===== src/rtl/button_event_fifo.sv =====
// rtl/button_event_fifo.sv - FWFT event FIFO for button edge pulses
// Drops events on overflow and tallies them in a saturating counter.
module button_event_fifo #(
  parameter int width = 4,
  parameter int depth = 8
) (
  input  logic                     clk,
  input  logic                     rst,
  input  logic [width-1:0]         in_pulse,
  input  logic                     rd_en,
  output logic [width-1:0]         rd_data,
  output logic                     empty,
  output logic                     full,
  output logic [$clog2(depth):0]   count,
  output logic [7:0]               dropped,
  input  logic                     clear_dropped
);

  localparam int AW = $clog2(depth);
  localparam int CW = AW + 1;
  localparam logic [CW-1:0] FULL_COUNT = CW'(depth);

  logic [width-1:0] mem_q [depth];
  logic [AW-1:0]    wr_ptr_q, wr_ptr_d;
  logic [AW-1:0]    rd_ptr_q, rd_ptr_d;
  logic [CW-1:0]    count_q, count_d;
  logic [7:0]       dropped_q, dropped_d;

  logic wr_req;
  logic wr_acc;
  logic rd_acc;
  logic drop;

  assign empty = (count_q == '0);
  assign full  = (count_q == FULL_COUNT);

  // A write into a full FIFO is only legal when the head leaves this cycle.
  assign wr_req = |in_pulse;
  assign wr_acc = wr_req && (!full || rd_en);
  assign rd_acc = rd_en && !empty;
  assign drop   = wr_req && full && !rd_en;

  always_comb begin
    wr_ptr_d  = wr_ptr_q;
    rd_ptr_d  = rd_ptr_q;
    count_d   = count_q;
    dropped_d = dropped_q;

    if (wr_acc) begin
      wr_ptr_d = wr_ptr_q + AW'(1);
    end
    if (rd_acc) begin
      rd_ptr_d = rd_ptr_q + AW'(1);
    end
    if (wr_acc && !rd_acc) begin
      count_d = count_q + CW'(1);
    end else if (rd_acc && !wr_acc) begin
      count_d = count_q - CW'(1);
    end

    if (clear_dropped) begin
      dropped_d = drop ? 8'd1 : 8'd0;
    end else if (drop && (dropped_q != 8'hFF)) begin
      dropped_d = dropped_q + 8'd1;
    end
  end

  always_ff @(posedge clk) begin
    if (rst) begin
      wr_ptr_q  <= '0;
      rd_ptr_q  <= '0;
      count_q   <= '0;
      dropped_q <= '0;
    end else begin
      wr_ptr_q  <= wr_ptr_d;
      rd_ptr_q  <= rd_ptr_d;
      count_q   <= count_d;
      dropped_q <= dropped_d;
    end
  end

  // Storage is deliberately left out of reset; empty masks stale contents.
  always_ff @(posedge clk) begin
    if (!rst && wr_acc) begin
      mem_q[wr_ptr_q] <= in_pulse;
    end
  end

  assign rd_data = empty ? '0 : mem_q[rd_ptr_q];
  assign count   = count_q;
  assign dropped = dropped_q;

endmodule


===== config.mk =====
export PLATFORM = ihp-sg13g2
export DESIGN_NAME = button_event_fifo
export DESIGN_NICKNAME = d
export VERILOG_FILES = /design/src/rtl/button_event_fifo.sv
export SDC_FILE = /design/constraint.sdc
export NUM_CORES = 1
export LEC_CHECK = 0
export ABC_AREA = 1
export BUFFER_PORTS_ARGS = -buffer_cell sg13g2_buf_1
export CAP_MARGIN = 15
export CELL_PAD_IN_SITES_DETAIL_PLACEMENT = 0
export CELL_PAD_IN_SITES_GLOBAL_PLACEMENT = 1
export CORE_MARGIN = 25
export CORE_UTILIZATION = 50
export CTS_BUF_LIST = sg13g2_buf_4 sg13g2_buf_8 sg13g2_buf_16
export CTS_CLUSTER_SIZE = 5
export DETAILED_ROUTE_END_ITERATION = 10
export PLACE_DENSITY = 0.87
export RECOVER_POWER = 50
export SYNTH_ARGS = -nofsm -noshare
export SYNTH_HDL_FRONTEND = slang
export SYNTH_SLANG_ARGS = --single-unit

===== constraint.sdc =====
create_clock -name clk -period 1.6 [get_ports clk]
set_input_delay 0.08 -clock clk [delete_from_list [all_inputs] [get_ports clk]]
set_output_delay 0.08 -clock clk [all_outputs]
set_load 0.02 [all_outputs]

===== ihp-sg13g2_excerpts/config.mk =====
# Excerpt of ihp-sg13g2/config.mk
# A value set with ?= is a default, which the design's own settings replace.
export DONT_USE_CELLS += \
sg13g2_lgcp_1 \
sg13g2_sighold \
sg13g2_slgcp_1 \
sg13g2_dfrbp_2
export CORE_MARGIN ?= 17.5
export PLACE_DENSITY ?= 0.65
export MIN_ROUTING_LAYER    ?= Metal2
export MAX_ROUTING_LAYER    ?= Metal5

===== ihp-sg13g2_excerpts/tech.lef =====
# Excerpt of ihp-sg13g2/lef/sg13g2_tech.lef
LAYER Metal1
  TYPE ROUTING ;
  DIRECTION HORIZONTAL ;
  PITCH 0.42 ;
  WIDTH 0.16 ;
END Metal1
LAYER Metal2
  TYPE ROUTING ;
  DIRECTION VERTICAL ;
  PITCH 0.48 ;
  WIDTH 0.20 ;
END Metal2
LAYER Metal3
  TYPE ROUTING ;
  DIRECTION HORIZONTAL ;
  PITCH 0.42 ;
  WIDTH 0.20 ;
END Metal3
LAYER Metal4
  TYPE ROUTING ;
  DIRECTION VERTICAL ;
  PITCH 0.48 ;
  WIDTH 0.20 ;
END Metal4
LAYER Metal5
  TYPE ROUTING ;
  DIRECTION HORIZONTAL ;
  PITCH 0.42 ;
  WIDTH 0.20 ;
END Metal5
# Excerpt of ihp-sg13g2/lef/sg13g2_stdcell.lef
SITE CoreSite
  CLASS CORE ;
  SIZE 0.48 BY 3.78 ;
END CoreSite

===== ihp-sg13g2_excerpts/setRC.tcl =====
# Excerpt of ihp-sg13g2/setRC.tcl
# Resistance in kohm and capacitance in pF, per um of wire. Final timing uses extracted values instead.
set_layer_rc -layer Metal2 -resistance 2.53519E-03 -capacitance 1.69121E-04
set_layer_rc -layer Metal3 -resistance 1.54329E-03 -capacitance 1.82832E-04
set_layer_rc -layer Metal4 -resistance 6.31424E-04 -capacitance 1.66454E-04
set_layer_rc -layer Metal5 -resistance 6.84051E-04 -capacitance 8.57431E-05
set_wire_rc -signal -resistance 2.07259E-03 -capacitance 1.73072E-04
set_wire_rc -clock -resistance 2.48603E-03 -capacitance 1.44812E-04

===== ihp-sg13g2_excerpts/cells.lib =====
/* Parts of the Liberty data used for synthesis and timing (excerpt, values as in the source).
   Cells: for some kinds of gate, the type with the most instances after synthesis of run 1. Some
   cells of the worst setup path after layout of run 1 are included. Delay tables are given for some
   arcs of that path, cut to the rows and columns near its slews and loads. Where several tables fit
   an arc's edges, the slowest sets its delay; tables that set no delay on this path are left out.
   Further tables are examples, with their first few index points only. Everything else is left out.
   */
/* ihp-sg13g2/lib/sg13g2_stdcell_typ_1p20V_25C.lib */
library (sg13g2_stdcell_typ_1p20V_25C) {
  delay_model : table_lookup;
  capacitive_load_unit (1,pf);
  leakage_power_unit : "1pW";
  time_unit : "1ns";
  voltage_unit : "1V";
  nom_temperature : 25;
  nom_voltage : 1.2;
  operating_conditions (sg13g2_stdcell_typ_1p20V_25C) {
    process : 1;
    temperature : 25;
    voltage : 1.2;
  }
  power_lut_template (POWER_7x7ds1) {
    variable_1 : input_transition_time;
    variable_2 : total_output_net_capacitance;
  }
  lu_table_template (TIMING_DELAY_7x7ds1) {
    variable_1 : input_net_transition;
    variable_2 : total_output_net_capacitance;
  }
  power_lut_template (passive_POWER_7x1ds1) {
    variable_1 : input_transition_time;
  }
  cell (sg13g2_a21oi_1) {
    area : 9.072;
    cell_leakage_power : 114.477;
    pin (Y) {
      direction : "output";
      function : "!((A1*A2)+B1)";
    }
    pin (A1) {
      direction : "input";
      capacitance : 0.00301392;
      rise_capacitance : 0.00298592;
      fall_capacitance : 0.00304192;
    }
    pin (A2) {
      direction : "input";
      capacitance : 0.00304949;
      rise_capacitance : 0.00309582;
      fall_capacitance : 0.00300316;
    }
    pin (B1) {
      direction : "input";
      capacitance : 0.00287829;
      rise_capacitance : 0.0029488;
      fall_capacitance : 0.00280779;
    }
  }
  cell (sg13g2_dfrbpq_1) {
    area : 48.9888;
    cell_leakage_power : 510.516;
    pin (Q) {
      direction : "output";
      function : "IQ";
      timing () {
        related_pin : "CLK";
        timing_sense : non_unate;
        timing_type : rising_edge;
        cell_fall (TIMING_DELAY_7x7ds1) {
          index_1 ("0.0186, 0.0966, 0.174");
          index_2 ("0.001, 0.0234");
          values ( \
            "0.154285, 0.209118", \
            "0.191894, 0.246853", \
            "0.217177, 0.272107" \
          );
        }
      }
    }
    pin (CLK) {
      direction : "input";
      capacitance : 0.00276968;
      rise_capacitance : 0.00296935;
      fall_capacitance : 0.00253673;
      internal_power () {
        rise_power (passive_POWER_7x1ds1) {
          index_1 ("0.0186, 0.0966, 0.174");
          values ( \
            "0.0110468, 0.0106605, 0.0106869" \
          );
        }
      }
    }
    pin (D) {
      direction : "input";
      capacitance : 0.00141962;
      rise_capacitance : 0.00140953;
      fall_capacitance : 0.00142972;
    }
    pin (RESET_B) {
      direction : "input";
      capacitance : 0.00508666;
      rise_capacitance : 0.00509659;
      fall_capacitance : 0.00507838;
    }
    ff (IQ,IQN) {
      clear : "RESET_B'";
      clocked_on : "CLK";
      next_state : "D";
    }
  }
  cell (sg13g2_inv_1) {
    area : 5.4432;
    cell_leakage_power : 63.0032;
    pin (Y) {
      direction : "output";
      function : "!(A)";
      timing () {
        related_pin : "A";
        timing_sense : negative_unate;
        timing_type : combinational;
        cell_rise (TIMING_DELAY_7x7ds1) {
          index_1 ("0.0186, 0.0966, 0.174, 0.3294");
          index_2 ("0.001, 0.0234");
          values ( \
            "0.0205647, 0.0848969", \
            "0.0398334, 0.127379", \
            "0.0494593, 0.16103", \
            "0.06145, 0.213087" \
          );
        }
      }
    }
    pin (A) {
      direction : "input";
      capacitance : 0.00286745;
      rise_capacitance : 0.0029192;
      fall_capacitance : 0.00281571;
    }
  }
  cell (sg13g2_nand2_1) {
    area : 7.2576;
    cell_leakage_power : 81.2456;
    pin (Y) {
      direction : "output";
      function : "!(A*B)";
    }
    pin (A) {
      direction : "input";
      capacitance : 0.00288593;
      rise_capacitance : 0.00292764;
      fall_capacitance : 0.00284422;
    }
    pin (B) {
      direction : "input";
      capacitance : 0.00297812;
      rise_capacitance : 0.00309603;
      fall_capacitance : 0.0028602;
    }
  }
  cell (sg13g2_nand2_2) {
    area : 10.8864;
    pin (Y) {
      direction : "output";
      function : "!(A*B)";
      timing () {
        related_pin : "A";
        timing_sense : negative_unate;
        timing_type : combinational;
        cell_rise (TIMING_DELAY_7x7ds1) {
          index_1 ("0.0186, 0.0966, 0.174");
          index_2 ("0.001, 0.0468");
          values ( \
            "0.0204448, 0.0866931", \
            "0.0389719, 0.129352", \
            "0.0479238, 0.162963" \
          );
        }
        cell_fall (TIMING_DELAY_7x7ds1) {
          index_1 ("0.0186, 0.0966, 0.174");
          index_2 ("0.001, 0.0468, 0.078");
          values ( \
            "0.027759, 0.128487, 0.194985", \
            "0.0486642, 0.169885, 0.237191", \
            "0.0604594, 0.205843, 0.277278" \
          );
        }
      }
    }
    pin (A) {
      direction : "input";
      capacitance : 0.00559162;
      rise_capacitance : 0.00568422;
      fall_capacitance : 0.00549903;
    }
    pin (B) {
      direction : "input";
      capacitance : 0.00571313;
      rise_capacitance : 0.00595231;
      fall_capacitance : 0.00547395;
    }
  }
  cell (sg13g2_nor2b_2) {
    area : 12.7008;
    pin (Y) {
      direction : "output";
      function : "!(A+!B_N)";
      timing () {
        related_pin : "A";
        timing_sense : negative_unate;
        timing_type : combinational;
        cell_fall (TIMING_DELAY_7x7ds1) {
          index_1 ("0.0966, 0.174, 0.3294");
          index_2 ("0.001, 0.0468, 0.078");
          values ( \
            "0.0392955, 0.122412, 0.161426", \
            "0.0494213, 0.157155, 0.202748", \
            "0.06187, 0.209249, 0.267419" \
          );
        }
      }
      timing () {
        related_pin : "B_N";
        timing_sense : positive_unate;
        timing_type : combinational;
        cell_fall (TIMING_DELAY_7x7ds1) {
          index_1 ("0.0186, 0.0966, 0.174");
          index_2 ("0.001, 0.0468, 0.078");
          values ( \
            "0.0700496, 0.129777, 0.165906", \
            "0.10684, 0.167617, 0.203814", \
            "0.131482, 0.193655, 0.229943" \
          );
        }
      }
    }
    pin (A) {
      direction : "input";
      capacitance : 0.00567165;
      rise_capacitance : 0.00582798;
      fall_capacitance : 0.00551533;
    }
    pin (B_N) {
      direction : "input";
      capacitance : 0.00268047;
      rise_capacitance : 0.00272502;
      fall_capacitance : 0.00263592;
    }
  }
  cell (sg13g2_o21ai_1) {
    area : 9.072;
    cell_leakage_power : 126.64;
    pin (Y) {
      direction : "output";
      function : "!((A1+A2)*B1)";
      timing () {
        related_pin : "B1";
        timing_sense : negative_unate;
        timing_type : combinational;
        when : "(!A1 * A2)";
        cell_fall (TIMING_DELAY_7x7ds1) {
          index_1 ("0.0186, 0.0966");
          index_2 ("0.001, 0.0234");
          values ( \
            "0.0305325, 0.125421", \
            "0.0513187, 0.164905" \
          );
        }
      }
      internal_power () {
        related_pin : "B1";
        rise_power (POWER_7x7ds1) {
          index_1 ("0.0186, 0.0966, 0.174");
          index_2 ("0.001, 0.0234");
          values ( \
            "0.00172614, 0.00224959", \
            "0.00156982, 0.00200902", \
            "0.00172095, 0.00186158" \
          );
        }
      }
    }
    pin (A1) {
      direction : "input";
      capacitance : 0.00337155;
      rise_capacitance : 0.00346418;
      fall_capacitance : 0.00327892;
    }
    pin (A2) {
      direction : "input";
      capacitance : 0.0033406;
      rise_capacitance : 0.00352754;
      fall_capacitance : 0.00315366;
    }
    pin (B1) {
      direction : "input";
      capacitance : 0.00320963;
      rise_capacitance : 0.00329962;
      fall_capacitance : 0.00311964;
    }
  }
}

# Yosys cells after proc, flatten, opt, wreduce, memory -nomap -nowiden
# Memories as Yosys holds them, arrays and structs flattened. A register that Yosys moved wholly into a read port is not among the register bits.
# Index checks and enable logic that the tools add are counted.
dict set report op_classes {
  n_addsub 5
  muxes 10
  n_reduce_logical 19
  n_eq_ne 2
}
# op count
set ops {}
lappend ops {{8-bit two-way mux} 2}
lappend ops {{4-bit two-way mux} 3}
lappend ops {{8-bit by 1-bit adder with 8-bit output, second input constant} 1}
lappend ops {{1-bit logical AND} 8}
lappend ops {{8-bit != test, second input constant} 1}
lappend ops {{3-bit by 1-bit adder with 3-bit output, second input constant} 2}
lappend ops {{1-bit logical NOT} 6}
lappend ops {{3-bit two-way mux} 2}
lappend ops {{4-bit by 1-bit adder with 4-bit output, second input constant} 1}
lappend ops {{4-bit equality test, second input constant} 1}
lappend ops {{4-bit logical NOT} 1}
lappend ops {{2-bit nonzero test} 2}
lappend ops {{4-bit OR reduction} 1}
lappend ops {{4-bit by 1-bit subtractor with 4-bit output, second input constant} 1}
lappend ops {{1-bit two-way mux} 3}
lappend ops {{1-bit logical OR} 1}
dict set report word_totals {
  register_bits 18
  mem_bits_rw 32
  word_cells 41
  n_memories 1
  output_inout_bits 18
}
# memory depth word_bits read_ports rd_ports_with_merged_regs write_ports line_no
set mem_list {}
lappend mem_list {mem_q 8 4 1 1 1 23} ;# logic [width-1:0] mem_q [depth];

# Longest topological paths before layout
# Gate-level depths: netlist of run 1.
dict set report logic_depth {
  depth_word 8
  ltp_mapped 13
  depth_no_buf 13
}

# Worst setup path after synthesis of run 1
# OpenSTA, ideal clock, no wires.
dict set report synth_path {
  path_type {reg-to-reg}
  start {register count_q[0] (netlist: count[0])}
  end {register count_q[3] (netlist: count[3])}
  stages_incl_launch_ff 14
  n_path_buf 0
  path_slack_ns 0.440
  arrival_time_ns 1.042
  setup_ns 0.118
  path_cell_list {dfrbpq_1 -> nor2_2 -> nand2_2 -> inv_2 -> nor2_2 -> nor2_2 -> nor2b_2 -> inv_1 -> o21ai_1 -> nand2_2 -> nand2_2 -> nand2_2 -> nand2_1 -> nor2b_2}
}
dict set report synth_between {
  elab_cells_between_ends 16
  classes_between {2 x add/sub; 1 x eq/ne; 2 x mux; 11 x reduce/logical}
}
# element line_no
set synth_lines {}
lappend synth_lines {{from (decl)} 26} ;# logic [CW-1:0] count_q, count_d;
lappend synth_lines {{from (signal assigned)} 77} ;# count_q <= count_d;
lappend synth_lines {{4-bit logical NOT *} 34} ;# assign empty = (count_q == '0);
lappend synth_lines {{via empty} 12} ;# output logic empty,
lappend synth_lines {{1-bit logical NOT *} 40} ;# assign rd_acc = rd_en && !empty;
lappend synth_lines {{1-bit logical AND *} 40}
lappend synth_lines {{1-bit logical NOT} 55} ;# if (wr_acc && !rd_acc) begin
lappend synth_lines {{1-bit logical AND} 55}
lappend synth_lines {{4-bit two-way mux / 2-bit nonzero test (equally long branches)} -}
# The timed path passes the listed nets; every way through them passes the cells marked *. The select of a mux whose other input is x is not followed.
# A chain may end at the register's enable or synchronous reset.

# Final worst setup path of run 1
dict set report layout_path {
  start {register count_q[1] (netlist: count[1])}
  end {register count_q[3] (netlist: count[3])}
}
dict set report layout_between {
  elab_chain_len 7
  elab_cells_between_ends 16
  classes_between {2 x add/sub; 1 x eq/ne; 2 x mux; 11 x reduce/logical}
}
# element
set layout_rtl {}
lappend layout_rtl {{parallel branches: the longest is 7 deep, another holds 4-bit by 1-bit subtractor with 4-bit output}}
# Several ways; the timed one is not identified. The select of a mux whose other input is x is not followed.

# The excerpt's cells in the synthesized netlist of run 1
# cell_type count total_area_um2
set synth_cells_by_type {}
lappend synth_cells_by_type {o21ai_1 59 535.2}
lappend synth_cells_by_type {dfrbpq_1 53 2596.4}
lappend synth_cells_by_type {nand2_1 46 333.8}
lappend synth_cells_by_type {inv_1 33 179.6}
lappend synth_cells_by_type {a21oi_1 22 199.6}
lappend synth_cells_by_type {nand2_2 12 130.6}
lappend synth_cells_by_type {nor2b_2 2 25.4}
lappend synth_cells_by_type {{types not in the excerpt (19)} 77 732.9}
lappend synth_cells_by_type {total 304 4733.6}

# Worst setup path after layout of run 1, arc by arc
# Extracted parasitics: loads include the wires, and delays are computed at the effective capacitance, not at the whole load.
dict set report layout_path_start {
  path_type {reg-to-reg}
  launch_clock_arrival_ns 0.2372
}
# cell_type arc edges wire_delay_in_ns input_slew_ns fanout load_pF arc_delay_ns
set layout_path_arcs {}
lappend layout_path_arcs {dfrbpq_1 {CLK to Q} {rise to fall} 0.0000 0.0491 5 0.0204 0.2165}
lappend layout_path_arcs {nor2_1 {B to Y} {fall to rise} 0.0001 0.0703 4 0.0135 0.1292}
lappend layout_path_arcs {nand2_1 {A to Y} {rise to fall} 0.0001 0.1309 5 0.0326 0.2201}
lappend layout_path_arcs {inv_1 {A to Y} {fall to rise} 0.0004 0.1998 2 0.0076 0.0861}
lappend layout_path_arcs {nor2_1 {B to Y} {rise to fall} 0.0001 0.0681 4 0.0202 0.0930}
lappend layout_path_arcs {nor2_2 {A to Y} {fall to rise} 0.0003 0.0786 5 0.0248 0.1337}
lappend layout_path_arcs {nor2b_2 {A to Y} {rise to fall} 0.0001 0.1236 2 0.0063 0.0534}
lappend layout_path_arcs {inv_1 {A to Y} {fall to rise} 0.0000 0.0354 1 0.0042 0.0346}
lappend layout_path_arcs {o21ai_1 {B1 to Y} {rise to fall} 0.0000 0.0277 2 0.0122 0.0815}
lappend layout_path_arcs {nand2_2 {A to Y} {fall to rise} 0.0001 0.0933 1 0.0069 0.0497}
lappend layout_path_arcs {nand2_2 {A to Y} {rise to fall} 0.0001 0.0394 2 0.0096 0.0532}
lappend layout_path_arcs {nand2_2 {A to Y} {fall to rise} 0.0001 0.0441 1 0.0039 0.0312}
lappend layout_path_arcs {nand2_1 {A to Y} {rise to fall} 0.0000 0.0278 1 0.0035 0.0436}
lappend layout_path_arcs {nor2b_2 {B_N to Y} {fall to fall} 0.0000 0.0342 1 0.0030 0.0800}
dict set report layout_capture {
  arrival_time_ns 1.5443
  required_time_ns 1.7331
  path_slack_ns 0.1887
}

==> results of run 1 <==
## stage by stage
stage / instances / util (%) / hold WS (ns) / instance area, um2
6_report: 396 / 59.5 / 0.0579 / 5430
3_5_place_dp: 384 / 58.2 / 0.281 / 5310
4_1_cts: 396 / 59.9 / 0.0498 / 5460
2_1_floorplan: 356 / - / 0.194 / 5110
5_1_grt: 396 / 59.5 / 0.0467 / 5430
3_3_place_gp: 384 / 58.2 / 0.277 / 5310
## layer usage
metal	wire [um]	vias up	global-route usage [%]
Metal1	-	1170	-
Metal2	4200	913	13.3
Metal3	3420	37	8.23
Metal4	179	0	0.212
Metal5	0	-	0
## what timing repair did
action / 4_1_cts / 5_1_grt
gates resized for setup: 0 / 1
setup endpoints to repair: 0 / 3
hold buffers: 0 / 0
## final cells by class
class                   instances  share of cell area (%)
clock buffers                   9                    2.41
clock inverters                 3                   0.301
inverters                      37                    3.95
multi-input cells             207                    33.9
flip-flops and latches         53                    47.8
tie cells                      53                    7.09
repair buffers                 34                    4.55
## cell usage after synthesis
library cell / n
a21o_1: 2
a21oi_1: 22
a22oi_1: 4
and2_1: 1
and3_1: 1
buf_1: 4
buf_2: 2
dfrbpq_1: 53
inv_1: 33
inv_2: 2
inv_4: 2
mux2_1: 4
nand2_1: 46
nand2_2: 12
nand2b_1: 7
nand3_1: 6
nor2_1: 22
nor2_2: 5
nor2b_1: 4
nor2b_2: 2
nor3_1: 6
nor3_2: 1
nor4_1: 1
o21ai_1: 59
tiehi: 1
xnor2_1: 2
## registers in the layout (all words and copies together) (netlist names), named ones only
register / count
wr_ptr_q: 3
dropped: 8
count: 4
rd_ptr_q: 3
mem_q: 32
## worst register-to-register path: stages (launching register included)
cell,delay (ns)
dfrbpq_1,0.22
nor2_1,0.13
nand2_1,0.22
inv_1,0.09
nor2_1,0.09
nor2_2,0.13
nor2b_2,0.05
inv_1,0.03
o21ai_1,0.08
nand2_2,0.05
nand2_2,0.05
nand2_2,0.03
nand2_1,0.04
nor2b_2,0.08
## power groups by stage
| stage | sequential [uW] | combinational, uW | clock (uW) |
|---|---|---|---|
| global route | 2510 | 1060 | 560 |
| finish | 2480 | 928 | 490 |
| CTS | 2480 | 960 | 513 |
| detailed placement | 2510 | 952 | 0 |
| global placement | 2500 | 938 | 0 |
| floorplan | 2490 | 702 | 0 |
## logic make-up (layout without fill, tap and decap cells)
family                 after synthesis  after routing
buffers and inverters               43             83
multiplexers                         4              4
AND/OR/NAND/NOR                    114            114
XOR/XNOR                             2              2
other                                1             53
flip-flops                          53             53
AO/OA/AOI/OAI                       87             87
## how the worst max path moves through the flow
stage | slack (ns) | startpoint | endpoint | depth (start not counted)
2_1_floorplan | 0.44 | count[0] | count[3] | 13
3_3_place_gp | 0.27 | count[1] | mem_q[1][0] | 8
3_5_place_dp | 0.20 | count[1] | mem_q[1][3] | 8
4_1_cts | 0.13 | register | rd_data[2] | 8
5_1_grt | 0.02 | count[0] | count[3] | 13
6_report | 0.19 | count[1] | count[3] | 13
==> impl_metrics.csv, run 1 <==
group,metric,value,unit
synthesis,synth_seq_area_share,54.9,%
routing,drtIter0Drc,128,
worst_setup_path,crit_chain,"nor2_1, nand2_1, inv_1, nor2_1, nor2_2, nor2b_2, inv_1, o21ai_1, nand2_2, nand2_2, nand2_2, nand2_1, nor2b_2",
min_path,hold_path_end,"dropped[0]",
clocking,cts_buffers,9,
place,io_buffers,25,
floorplanning,initial_core_util,51.9,%
pwr,p_comb_share,23.8,%
clocking,insertion_delay,0.24,ns
cells_and_area,synthToLayoutAreaGrowth,14.6,%
sta,slew_headroom,86.5,%
sta,slew_viol_final,0,
clocking,htreeDepth,3,
floorplanning,die_area,21700,um2
worst_setup_path,crit_family,"simple AND/OR/NAND/NOR gates",
synthesis,muxShareOfSynthArea,1.53,%
pwr,seqPwrFrac,63.6,%
pwr,leakagePower,0.245,uW
pwr,clkPwrFrac,12.6,%
cells_and_area,final_cell_mix,"o21ai_1 (59), dfrbpq_1 (53), tiehi (53), nand2_1 (51), inv_1 (37)",
clocking,cts_root_buffer,"buf_4",
synthesis,syn-cell-area,4730,um2
run,maxCapViolations,0,
worst_setup_path,slowest_stage,"dfrbpq_1",
cells_and_area,multi_input_area,1840,um2
global_route,grt_max_degree,9,
worst_setup_path,critical_path_arrival,1.54,ns
pwr,fin_total_pwr,3900,uW
floorplanning,ioPinCount,26,
synthesis,synthCells,304,
worst_setup_path,worst_ep_required_time,1.73,ns
routing,totalWireLength,7800,um
floorplanning,die_w,147,um
synthesis,ys_top_cells_by_area,"dfrbpq_1 (55%), o21ai_1 (11%), nand2_1 (7.1%)",
sta,finClkSkew,0.00625,ns
pwr,p_sw,989,uW
cells_and_area,antenna_cells,0,
clocking,clkTransAtPathRegs,0.05,ns
synthesis,synth_xor_area_share,0.613,%
status,status,"completed",
clocking,cts_tree,"built",
sta,finalCritPeriodShare,88.2,%
clocking,cts_num_sinks,53,
global_route,overflow,0,
routing,ant_nets,0,
worst_setup_path,reg2reg_to,"count[3]",
global_route,grt_antenna_before_repair,0,
synthesis,synth_comb_area_leader,"simple AND/OR/NAND/NOR gates",
worst_setup_path,startpoint_type,"register",
cells_and_area,nNetsFinal,403,
worst_setup_path,reg2reg_setup_slack,0.19,ns
pwr,ir_worst_vdd,6780,uV
floorplanning,core_area,9120,um2
sta,finalHoldViolCount,0,
sta,rsz0062_at_grt,"no",
place,hpwl,6050,um
sta,fmax,0.709,GHz
worst_setup_path,r2r-start,"count[1]",
floorplanning,row_count,25,
floorplanning,die_height,147,um
routing,remaining_drc_errors,0,
sta,period_minus_slack,1.41,ns
sta,finalSetupViolCount,0,
sta,tns,0,ns
global_route,gr-usage-all-layers,5.27,%
synthesis,yosysUniqueCellTypes,26,
synthesis,synth-compound-area-share,17.0,%
min_path,holdPathStages,3,
worst_setup_path,rr_worst_depth,13,
routing,vias_per_cell,5.35,
pwr,powerDensity,718,nW/um2
clocking,clk_path_buf_depth,2,
floorplanning,num_tap_cells,0,
sta,fin_ws,0.189,ns
clocking,postCtsSetupBuffers,0,
routing,wl_per_cell,19.7,um
synthesis,synth_top_cell_area_share,54.9,%
worst_setup_path,worstSetupPathType,"register to register",
min_path,hold_start,"clear_dropped",
cells_and_area,seqCellArea,2600,um2
sta,tightest_slew,0.337,ns
global_route,grt_pass1_vias,2156,
synthesis,synth-seq-cells,53,
worst_setup_path,slowest_delay,0.22,ns
worst_setup_path,crit_top_cell,"nand2_2",
synthesis,synth_top_area_cell,"dfrbpq_1",
synthesis,synthSimpleGateAreaFrac,20.3,%
routing,drt_pass1_iterations,4,
cells_and_area,layout-drive-gt1-share,6.06,%
place,routabilityCongestion,0.489,
sta,drv_fanout,0,
pwr,intPower,2910,uW
cells_and_area,fill_cells,522,
worst_setup_path,cp_num_buf_inv,2,
global_route,grt_first_pass_wirelength,12800,um
min_path,holdCritPathClass,"input pin to register",
routing,routed-via-count,2120,
cells_and_area,final_common_cell,"o21ai_1",
synthesis,yosys_warnings,1,
place,dpl_worst_slack,0.205,ns
pwr,switching_share,25.4,%
worst_setup_path,worstSetupEndpointType,"register",
synthesis,avgSynthCellArea,15.6,um2
worst_setup_path,worstPathMaxFanout,5,
Power figures use the tool's default switching activity.
==> inputs of run 2 (changes only) <==
Settings changed: MAX_ROUTING_LAYER set to Metal4.
==> run 2 against run 1 <==
Net effect:
- clock skew fell by 0.00061 ns
- non-clock buffer count did not move
- maximum frequency fell by 0.31%
- critical endpoint is now mem_q[1][2]
- highest routed layer unchanged
- clock-buffer cell count did not move
- power fell by 0.15%
- clock power fell by 0.8%
- via count fell by 0.71%
- largest cell class unchanged
- final cell count did not move
==> impl_metrics.csv, run 2 (synthesis results as in run 1) <==
group,metric,value,unit
status,status,"completed",
pwr,leakagePower,0.245,uW
floorplanning,ioPinCount,26,
worst_setup_path,slowest_delay,0.31,ns
sta,fmax,0.706,GHz
sta,hold_slack,0.0630,ns
routing,vias_per_cell,5.32,
floorplanning,die_height,147,um
worst_setup_path,cp-startpoint,"count[1]",
worst_setup_path,reg2reg_to,"mem_q[1][2]",
global_route,overflow,0,
worst_setup_path,r2r-start,"count[1]",
global_route,grt_pass1_vias,2174,
clocking,clkTransAtPathRegs,0.05,ns
routing,ant_nets,0,
sta,tns,0,ns
global_route,grt_antenna_before_repair,0,
min_path,holdCritPathClass,"input pin to register",
worst_setup_path,worst_ep_required_time,1.68,ns
routing,totalWireLength,7780,um
floorplanning,initial_core_util,51.9,%
clocking,htreeDepth,3,
cells_and_area,nNetsFinal,403,
pwr,fin_total_pwr,3890,uW
floorplanning,row_count,25,
global_route,grt_max_degree,9,
routing,routed-via-count,2105,
pwr,powerDensity,717,nW/um2
sta,rsz0062_at_grt,"no",
clocking,insertion_delay,0.23,ns
sta,finalHoldViolCount,0,
worst_setup_path,startpoint_type,"register",
worst_setup_path,cp-endpoint,"mem_q[1][2]",
clocking,cts_tree,"built",
cells_and_area,synthToLayoutAreaGrowth,14.6,%
floorplanning,die_area,21700,um2
routing,routed-wl-metal4,207,um
routing,wl_per_cell,19.6,um
clocking,cts_root_buffer,"buf_4",
worst_setup_path,reg2reg_setup_slack,0.18,ns
sta,slew_headroom,86.4,%
cells_and_area,largest_reg_flops,32,
clocking,cts_buffers,9,
cells_and_area,layout-drive-gt1-share,6.06,%
worst_setup_path,worstSetupPathType,"register to register",
worst_setup_path,crit_chain,"nor2_1, nand3_1, nand2_2, nor2_1, inv_1, nor2_2, nand3_1, o21ai_1",
sta,slew_viol_final,0,
worst_setup_path,worstSetupEndpointType,"register",
worst_setup_path,rr_worst_depth,8,
global_route,grt_first_pass_wirelength,12800,um
floorplanning,num_tap_cells,0,
floorplanning,core_area,9120,um2
sta,finalSetupViolCount,0,
cells_and_area,final_cell_mix,"o21ai_1 (59), dfrbpq_1 (53), tiehi (53), nand2_1 (51), inv_1 (37)",
sta,tightest_slew,0.341,ns
place,hpwl,6050,um
worst_setup_path,slowest_stage,"nand3_1",
floorplanning,die_w,147,um
cells_and_area,postLayoutCoreUtil,59.5,%
sta,finalCritPeriodShare,88.5,%
clocking,holdBufCountCts,0,
cells_and_area,antenna_cells,0,
worst_setup_path,worstPathMaxFanout,8,
cells_and_area,final_common_cell,"o21ai_1",
routing,drt_pass1_iterations,4,
cells_and_area,largest-register,"mem_q",
run,maxCapViolations,0,
routing,wl_metal3,3380,um
sta,drv_fanout,0,
worst_setup_path,critical_path_arrival,1.50,ns
routing,remaining_drc_errors,0,
cells_and_area,fill_cells,522,
sta,finClkSkew,0.00565,ns
sta,period_minus_slack,1.42,ns
routing,wl_metal2,4190,um
clocking,clk_path_buf_depth,2,
pwr,ir_worst_vdd,6750,uV
place,routabilityCongestion,0.605,
global_route,gr-usage-all-layers,7.35,%
place,io_buffers,25,
clocking,cts_num_sinks,53,
routing,drtIter0Drc,98,
routing,top_layer,"Metal4",
## run 2: cell counts in the layout (fill, tap and decap cells not counted)
Identical to the previous run, type by type.
## run 2: worst min path at each step
stage                       start          end  slack, ns  depth (start not counted)
floorplan           clear_dropped   dropped[0]       0.19                          2
CTS                 clear_dropped   dropped[0]       0.05                          3
finish              clear_dropped   dropped[0]       0.06                          3
global route        clear_dropped   dropped[0]       0.05                          3
detailed placement    mem_q[5][1]  mem_q[5][1]       0.28                          2
global placement      mem_q[0][3]  mem_q[0][3]       0.28                          2
## run 2: repair_timing
| action | 4_1_cts | 5_1_grt |
|---|---|---|
| endpoints found under the setup margin | 0 | 3 |
| setup buffers | 0 | 0 |
| resized for setup | 0 | 1 |
## run 2: final cells by class
cell class / count / area (um2) / area share (%)
Sequential cell: 53 / 2600 / 47.8
Clock inverter: 3 / 16.3 / 0.301
Timing Repair Buffer: 34 / 247 / 4.55
Tie cell: 53 / 385 / 7.09
Inverter: 37 / 214 / 3.95
Clock buffer: 9 / 131 / 2.41
Multi-Input combinational cell: 207 / 1840 / 33.9
## run 2: metal layers
layer	global-route usage [%]	vias to the layer above
Metal5	-	-
Metal1	-	1168
Metal4	0.212	0
Metal3	8.23	31
Metal2	13.3	906
## run 2: power breakdown
group	internal, uW	switching (uW)	total [uW]
logic	356	572	928
registers	2340	138	2480
clock network	213	273	486
total	2910	983	3890
## run 2: critical path, delay by kind of cell, from the launching register on
kind                   cells  cell delay [ns]
flip-flops                 1             0.23
AND/OR/NAND/NOR            6             0.77
AO/OA/AOI/OAI              1             0.18
buffers and inverters      1             0.07
## run 2: through the flow
stage	area [um2]	instances	setup WS (ns)
floorplan	5110	356	0.440
detailed placement	5310	384	0.205
finish	5430	396	0.184
global route	5430	396	0.0165
global placement	5310	384	0.271
CTS	5460	396	0.134
